File: src/rtl/psel_gen_sync_pkg.sv
// Shared constants for the multi-grant priority selector.
// Rows alternate between MSB-first and LSB-first picks.
package psel_gen_sync_pkg;

    localparam bit DIR_MSB = 1'b0;
    localparam bit DIR_LSB = 1'b1;

    function automatic bit row_dir(input int k);
        return (k % 2 == 1) ? DIR_LSB : DIR_MSB;
    endfunction

endpackage

File: src/rtl/psel_gen_sync_onehot_prio_enc.sv
// One-hot priority pick of a single set bit.
// DIR selects whether the highest or lowest index wins.
module onehot_prio_enc
    import psel_gen_sync_pkg::*;
#(
    parameter int WIDTH = 16,
    parameter bit DIR   = DIR_MSB
) (
    input  logic [WIDTH-1:0] req,
    output logic [WIDTH-1:0] gnt
);

    // Later loop iterations overwrite earlier ones, so the scan
    // order decides which end wins.
    always_comb begin
        gnt = '0;
        if (DIR == DIR_MSB) begin
            for (int i = 0; i < WIDTH; i++) begin
                if (req[i]) begin
                    gnt    = '0;
                    gnt[i] = 1'b1;
                end
            end
        end else begin
            for (int i = WIDTH - 1; i >= 0; i--) begin
                if (req[i]) begin
                    gnt    = '0;
                    gnt[i] = 1'b1;
                end
            end
        end
    end

endmodule

File: src/rtl/psel_gen_sync.sv
// Multi-grant selector: up to REQS grants, alternating ends,
// with a registered copy of the merged grant.
module psel_gen_sync
    import psel_gen_sync_pkg::*;
#(
    parameter int WIDTH = 16,
    parameter int REQS  = 1
) (
    input  logic                  clock,
    input  logic                  reset,
    input  logic [WIDTH-1:0]      req,
    output logic [WIDTH-1:0]      gnt,
    output logic [REQS*WIDTH-1:0] gnt_bus,
    output logic                  empty,
    output logic [WIDTH-1:0]      gnt_q
);

    // taken[k] holds every bit granted by rows 0..k-1
    logic [WIDTH-1:0] taken [REQS+1];
    logic [WIDTH-1:0] avail [REQS];

    assign taken[0] = '0;

    for (genvar k = 0; k < REQS; k++) begin : g_row
        assign avail[k] = req & ~taken[k];

        onehot_prio_enc #(
            .WIDTH (WIDTH),
            .DIR   (row_dir(k))
        ) u_enc (
            .req (avail[k]),
            .gnt (gnt_bus[k*WIDTH +: WIDTH])
        );

        assign taken[k+1] = taken[k] | gnt_bus[k*WIDTH +: WIDTH];
    end

    assign gnt   = taken[REQS];
    assign empty = ~|req;

    always_ff @(posedge clock or negedge reset) begin
        if (!reset) begin
            gnt_q <= '0;
        end else begin
            gnt_q <= gnt;
        end
    end

endmodule

File: config.mk
export PLATFORM = asap7
export DESIGN_NAME = psel_gen_sync
export DESIGN_NICKNAME = d
export VERILOG_FILES = /design/src/rtl/psel_gen_sync_pkg.sv /design/src/rtl/psel_gen_sync_onehot_prio_enc.sv /design/src/rtl/psel_gen_sync.sv
export SDC_FILE = /design/constraint.sdc
export NUM_CORES = 1
export LEC_CHECK = 0
export BUFFER_PORTS_ARGS = -buffer_cell BUFx3_ASAP7_75t_R
export CORE_ASPECT_RATIO = 1.75
export CORE_MARGIN = 1
export CORE_UTILIZATION = 42
export CORNER = BC
export CTS_CLUSTER_SIZE = 24
export DETAILED_ROUTE_END_ITERATION = 10
export HOLD_SLACK_MARGIN = 15.0
export MAX_ROUTING_LAYER = M5
export PLACE_DENSITY = 0.8
export SETUP_SLACK_MARGIN = 50.0
export SLEW_MARGIN = 20
export SYNTH_ARGS = -nofsm -noshare
export SYNTH_HDL_FRONTEND = slang
export SYNTH_HIERARCHICAL = 1
export SYNTH_MINIMUM_KEEP_SIZE = 0
export SYNTH_SLANG_ARGS = --single-unit
export TNS_END_PERCENT = 1
File: constraint.sdc
# times in ps, capacitances in fF
create_clock -name clock -period 145 [get_ports clock]
set_clock_uncertainty 5 [all_clocks]
set_input_delay 21.75 -clock clock [delete_from_list [all_inputs] [get_ports clock]]
set_output_delay 21.75 -clock clock [all_outputs]
set_load 2 [all_outputs]
==> results of run 1 <==
-- per-stage QoR --
stage / instances / setup TNS, ps
2_1_floorplan: 104 / 0
3_3_place_gp: 208 / -50.1
3_5_place_dp: 208 / -58.0
4_1_cts: 226 / -17.7
5_1_grt: 226 / -25.7
6_report: 226 / -9.28
-- area by class of cell --
class                           count  area share
Timing Repair Buffer               83       0.379
Sequential cell                    16       0.278
Multi-Input combinational cell     27       0.166
Tap cell                           52      0.0695
Inverter                           28      0.0568
Tie cell                           16      0.0321
Clock buffer                        4      0.0180
-- worst max path at each step --
stage	slack [ps]	from	endpoint
4_1_cts	-5	req[13]	gnt_bus[1]
6_report	-3	req[6]	gnt_bus[1]
5_1_grt	-5	req[9]	gnt_bus[1]
2_1_floorplan	9	req[7]	gnt_bus[1]
3_3_place_gp	-7	req[9]	gnt[1]
3_5_place_dp	-8	req[9]	gnt_bus[1]
-- repair_timing --
item / in CTS / in global routing
gates resized for setup: 18 / 10
setup buffers: 2 / 0
endpoints found under the hold margin: 32 / 11
pin swaps: 12 / 11
endpoints found under the setup margin: 48 / 48
-- cell usage in the layout, fill, tap and decap left out --
cell type / instances
OR5x1: 2
OR4x1: 2
NOR2x2: 1
TIEHIx1: 16
BUFx6f: 4
BUFx8: 1
BUFx3: 59
NOR2x1: 1
BUFx2: 15
AND4x2: 1
AND4x1: 3
NOR3x2: 3
BUFx12f: 5
INVx1: 27
AND3x1: 6
AND2x2: 4
INVx2: 1
AND3x2: 2
AND5x2: 2
BUFx4f: 3
DFFASRHQNx1: 16
-- kinds of logic after synthesis --
kind of cell / count (synthesis)
buf+inv: 45
flops: 16
other cells: 1
simple gates: 27
-- power by group through the flow --
| stage | combinational, W | clock [W] | sequential [W] |
|---|---|---|---|
| 2_1_floorplan | 0.0000225 | 0 | 0.000101 |
| 3_3_place_gp | 0.0000600 | 0 | 0.000101 |
| 3_5_place_dp | 0.0000609 | 0 | 0.000101 |
| 4_1_cts | 0.0000746 | 0.000107 | 0.0000980 |
| 5_1_grt | 0.0000823 | 0.000113 | 0.0000980 |
| 6_report | 0.0000793 | 0.000108 | 0.0000980 |
-- cells in the mapped netlist, drive strengths merged --
| cell | instances |
|---|---|
| DFFASRHQN | 16 |
| AND2 | 4 |
| INV | 28 |
| AND5 | 2 |
| BUF | 17 |
| AND3 | 8 |
| OR5 | 2 |
| NOR2 | 2 |
| NOR3 | 3 |
| OR4 | 2 |
| TIEHI | 1 |
| AND4 | 4 |
-- metal layers --
| layer | vias up | wire length [um] | GRT usage |
|---|---|---|---|
| M3 | 82 | 164 | 0.160 |
| M1 | 406 | - | - |
| M4 | 42 | 25 | 0.0238 |
| M7 | - | 0 | - |
| M5 | 0 | 34 | 0.0474 |
| M2 | 514 | 81 | 0.106 |
| M6 | 0 | 0 | - |
==> qor.txt, run 1 <==
status: finished with violations
failing checks: hold timing, setup timing
DP Wirelength: 260 um
Critical Path Start Type: input pin
FILL cells: 126
Overflow after GRT: 0
Die Span X: 6.06 um
Synth Warn #: 33
ant diodes: 0
Setup crit end kind: output pin
Largest Register: gnt_q
core area: 28.1 um^2
via count: 1044
crit path kind: in -> out
largest family of logic cells by synthesized area: simple AND/OR/NAND/NOR gates
Worst Hold Path EP: gnt_q[7]
number of global-route vias before repair: 1076
RSZ-0062 raised after global routing: true
H-Tree Depth: 1
total power: 0.000286 W
Reg power frac: 0.343
P&R area growth vs syn: 79.9%
Final Max Tran Viols: 0
ranking of synthesized cells by area: DFFASRHQNx1, BUFx2, INVx1, NOR3x2, AND3x1
clk sink count: 16
Cell variety after synth: 14
Largest stage delay, worst path: 32 ps
P per Cell Area: 13100 mW/mm^2
# rows: 26
Post-Syn Area: 12.1 um^2
largest registers: gnt_q: 16 flops
I/O Pins: 67
slowest stage cell, crit path: AND5x2
Mean Syn Cell Area: 0.136 um^2
CTS tree: done
xor/xnor share of the synthesized area: 0
largest net degree at the start of global routing: 17
total of max-cap violations: 0
end-of-flow core utilization: 0.778
first-pass GRT wire length: 467 um
dpl ws: -7.57 ps
Seq/Total Area, Yosys: 0.500
post-synth top area share: 0.500
worst-margin pin slew: 48.6 ps
Peak Freq: 6750 MHz
CP required: 118 ps
full die area: 55.2 um^2
I/O Buffers: 66
max FFs per register: 16
CP Max Fanout: 4
Worst slew margin: 0.848
crit-path leading delay family: simple AND/OR/NAND/NOR gates
RD Place Congestion: 0.578
setup ws final: -3.13 ps
cell-internal power: 0.000200 W
Hold Startpoint: req[7]
Clock Power Share: 0.379
critical path, cell by cell: BUFx4f -> NOR2x2 -> AND5x2 -> AND4x2 -> BUFx3
Crit path buffers/inverters: 2
DRC Markers: 0
hold path depth: 2
cell count along the critical path: 5
compound-gate portion of the synthesized area: 0
simple-gate share of the synthesized area: 0.293
Synth area leader: DFFASRHQNx1
Cells after Synth: 89
area of placed instances: 19.2 um^2
Final period util: 1.02
area of the multi-input gates: 3.63 um^2
post-synthesis register bit count: 16
crit path DAT: 121 ps
Root Driver: BUFx2
Detailed Route WL: 306 um
DR iter-0 viols: 6
Post-CTS Hold Buffers: 12
drt wl/cell: 1.35 um
area occupied by registers: 6.07 um^2
Routed Antenna Nets: 0
count of nets after finishing: 193
CTS Buf Count: 3
Switch Pwr: 0.0000858 W
share of layout cells above drive strength 1: 0.580
Design Area, Final: 21.8 um^2
Clock transition at path regs: 19 ps
vias per inst: 4.62
maximum VDD drop: 4.91 mV
clk buf depth: 2
fin crit period: 148 ps
hold slack: -3.06 ps
worst hold-check path type: in -> reg
Final setup viols: 6
DR pass1 iterations: 2
synthesized-area fraction occupied by adder cells: 0
Final Hold Viols: 7
height of the die: 9.11 um
P_leak: 12.5 nW
power share of the combinational group: 0.278
Net Sw Frac: 0.300
GRT Total Usage: 0.0904
initial core utilization: 0.432
Power figures use the tool's default switching activity.
==> run 2, diff against run 1 <==
==> constraint.sdc (replaced) <==
# times in ps, capacitances in fF
create_clock -name clock -period 145 [get_ports clock]
set_clock_uncertainty 5 [all_clocks]
set_input_delay 0 -clock clock [delete_from_list [all_inputs] [get_ports clock]]
set_output_delay 0 -clock clock [all_outputs]
set_load 2 [all_outputs]
==> qor.txt, run 2 (synthesis gave the netlist of run 1 again) <==
Worst slew margin: 0.845
crit path DAT: 105 ps
Routed Antenna Nets: 0
Final period util: 0.755
DP Wirelength: 265 um
Worst Hold Path EP: gnt_q[4]
worst hold-check path type: in -> reg
number of global-route vias before repair: 1382
hold path depth: 3
H-Tree Depth: 1
initial core utilization: 0.432
RD Place Congestion: 0.619
I/O Pins: 67
failing checks: hold timing
Critical Path Start Type: input pin
Setup TNS: 0 ps
commonest non-fill, non-tap cell in the layout: BUFx2
CTS tree: done
vias per inst: 5.25
Final Hold Viols: 1
DR pass1 iterations: 4
CP Max Fanout: 3
GRT Total Usage: 0.132
max FFs per register: 16
fin crit period: 110 ps
Largest Register: gnt_q
via count: 1427
total of max-cap violations: 0
Hold Startpoint: req[4]
P_leak: 14.6 nW
worst-margin pin slew: 49.7 ps
Peak Freq: 9130 MHz
DRC Markers: 0
I/O Buffers: 66
DR iter-0 viols: 41
share of layout cells above drive strength 1: 0.659
area of placed instances: 18.8 um^2
clk buf depth: 2
# rows: 26
largest registers: gnt_q: 16 flops
P&R area growth vs syn: 105%
count of nets after finishing: 240
Final Max Tran Viols: 0
Post-CTS Setup Inserts: 0
Setup crit end kind: output pin
first-pass GRT wire length: 676 um
clk sink count: 16
CP required: 140 ps
Die Span X: 6.06 um
Final setup viols: 0
Clock transition at path regs: 20 ps
full die area: 55.2 um^2
status: finished with violations
crit path kind: in -> out
largest net degree at the start of global routing: 17
P per Cell Area: 11000 mW/mm^2
Design Area, Final: 24.8 um^2
total power: 0.000274 W
maximum VDD drop: 5.71 mV
hold slack: -5.42 ps
Overflow after GRT: 0
ant diodes: 0
Root Driver: BUFx2
height of the die: 9.11 um
RSZ-0062 raised after global routing: true
most frequent cells in the layout: BUFx2, BUFx3, INVx1
Detailed Route WL: 519 um
CTS Buf Count: 3
drt wl/cell: 1.91 um
core area: 28.1 um^2
## run 2: changes by cell type in the layout (fill, tap and decap cells not counted), sizes merged
cell  previous run  this run
BUF             87       133
## run 2: repair_timing
action	in CTS	in global routing
endpoints found under the hold margin	32	6
pin swaps	8	1
endpoints found under the setup margin	39	42
hold buffers	60	4
resized for setup	25	0
## run 2: metrics by stage
stage                      util  instances  setup slack (ps)
after floorplan               -        104              50.9
after global placement    0.672        205              32.8
after detailed placement  0.672        205              32.0
after CTS                 0.875        268              40.9
after global routing      0.885        272              33.9
final                     0.885        272              35.5
## run 2: area by class of cell
cell class,instances,area (um^2)
Tie cell,16,0.700
Clock buffer,3,0.219
Tap cell,52,1.52
Sequential cell,16,6.07
Inverter,28,1.22
Timing Repair Buffer,130,11.5
Fill cell,101,3.22
Multi-Input combinational cell,27,3.62
## run 2: worst max-delay path, stage by stage
cell and delay, ps:
BUFx12f 11, NOR3x2 12, AND5x2 33, AND4x2 31
BUFx3 16
## run 2: worst max path at each step
stage / from / end / slack, ps / depth (start not counted)
6_report: req[8] / gnt_bus[1] / 35 / 5
5_1_grt: req[14] / gnt_bus[1] / 34 / 5
4_1_cts: req[8] / gnt[1] / 41 / 5
3_5_place_dp: req[15] / gnt[0] / 32 / 5
3_3_place_gp: req[15] / gnt[0] / 33 / 5
2_1_floorplan: req[13] / gnt_bus[0] / 51 / 4
## run 2: per-layer routing
layer | GRT usage | wire length, um
M7 | - | 0
M6 | - | 0
M5 | 0.0490 | 51
M4 | 0.0349 | 60
M3 | 0.247 | 281
M2 | 0.158 | 125
## run 2: power breakdown
| group | internal [W] | switching, W | total [W] |
|---|---|---|---|
| registers | 0.0000974 | 0.000000729 | 0.0000982 |
| logic | 0.0000545 | 0.0000448 | 0.0000994 |
| clock network | 0.0000282 | 0.0000480 | 0.0000762 |
| total | 0.000180 | 0.0000936 | 0.000274 |
==> run 3, diff against run 2 <==
CORE_UTILIZATION = 38   (was 42)
PLACE_DENSITY = 0.77   (was 0.8)
clock period = 90 ps   (was 145 ps; I/O delays follow)
==> qor.txt, run 3 (synthesis gave the netlist of run 1 again) <==
drt wl/cell: 1.35 um
Final Hold Viols: 16
Hold Startpoint: req[15]
Root Driver: BUFx2
Clock transition at path regs: 17 ps
ant diodes: 0
worst-margin pin slew: 47.3 ps
failing checks: hold timing, setup timing
full die area: 59.4 um^2
P per Cell Area: 18800 mW/mm^2
RSZ-0062 raised after global routing: true
total of max-cap violations: 0
Die Span X: 6.27 um
maximum VDD drop: 5.19 mV
Overflow after GRT: 0
largest net degree at the start of global routing: 17
Setup TNS: -301 ps
Post-CTS Setup Inserts: 0
share of layout cells above drive strength 1: 0.570
DR pass1 iterations: 2
Final Max Tran Viols: 0
area of placed instances: 19.4 um^2
max FFs per register: 16
commonest non-fill, non-tap cell in the layout: BUFx3
clk buf depth: 2
Detailed Route WL: 296 um
CTS tree: done
count of nets after finishing: 185
CTS Buf Count: 3
worst hold-check path type: in -> reg
Post-CTS Hold Buffers: 4
GRT Total Usage: 0.0822
Worst Hold Path EP: gnt_q[15]
end-of-flow core utilization: 0.688
status: finished with violations
CP required: 85 ps
crit path DAT: 99 ps
Final period util: 1.16
most frequent cells in the layout: BUFx3, INVx1, DFFASRHQNx1, TIEHIx1
DP Wirelength: 268 um
Critical Path Start Type: input pin
crit path kind: in -> out
number of global-route vias before repair: 1096
DR iter-0 viols: 5
dpl ws: -18.1 ps
Routed Antenna Nets: 0
I/O Buffers: 66
Final setup viols: 39
Peak Freq: 9620 MHz
first-pass GRT wire length: 478 um
Setup crit end kind: output pin
P_leak: 11.8 nW
via count: 999
# rows: 27
I/O Pins: 67
Non-Filler Instances: 219
hold slack: -24.2 ps
core area: 30.7 um^2
Placed Cells: 212
Largest Register: gnt_q
fin crit period: 104 ps
CP Max Fanout: 4
setup ws final: -14.0 ps
H-Tree Depth: 1
clk sink count: 16
P&R area growth vs syn: 74.2%
Worst slew margin: 0.852
hold path depth: 2
Design Area, Final: 21.1 um^2
RD Place Congestion: 0.594
largest registers: gnt_q: 16 flops
vias per inst: 4.56
Worst Setup SP: req[6]
height of the die: 9.47 um
DRC Markers: 0
initial core utilization: 0.395
## run 3: repair_timing
item	in CTS	in global routing
gates resized for setup	21	7
hold endpoints to repair	32	32
endpoints found under the setup margin	63	61
pin swaps	11	4
## run 3: final cells by class
cell class	count	area, um^2
Sequential cell	16	6.07
Timing Repair Buffer	75	7.46
Inverter	28	1.24
Clock buffer	3	0.219
Tie cell	16	0.700
Tap cell	54	1.57
Fill cell	168	9.58
Multi-Input combinational cell	27	3.86
## run 3: metrics by stage
step | hold WS [ps] | power, W
6_report | -24.2 | 0.000397
4_1_cts | -24.8 | 0.000395
3_3_place_gp | -0.868 | 0.000262
5_1_grt | -25.4 | 0.000411
2_1_floorplan | -21.9 | 0.000199
3_5_place_dp | -0.974 | 0.000264
## run 3: how the worst max path moves through the flow
stage / end / slack (ps) / cells after the start
floorplan: gnt_bus[1] / -2 / 4
global placement: gnt[1] / -18 / 5
detailed placement: gnt_bus[1] / -18 / 5
CTS: gnt_bus[1] / -16 / 5
global route: gnt_bus[4] / -16 / 5
finish: gnt[1] / -14 / 5
## run 3: metal layers
| metal | wire length [um] | global-route usage |
|---|---|---|
| M5 | 35 | 0.0488 |
| M7 | 0 | - |
| M2 | 77 | 0.0945 |
| M4 | 19 | 0.0227 |
| M3 | 163 | 0.142 |
| M6 | 0 | - |
## run 3: critical path: stages
cell    delay (ps)
BUFx4f          12
NOR2x2           9
AND5x2          32
AND4x2          29
BUFx3           15
## run 3: power by group
| group | internal (W) | leakage (nW) | switching, W |
|---|---|---|---|
| clock network | 0.0000453 | 0.130 | 0.0000715 |
| registers | 0.000157 | 1.63 | 0.00000105 |
| logic | 0.0000647 | 10.0 | 0.0000573 |
| total | 0.000267 | 11.8 | 0.000130 |
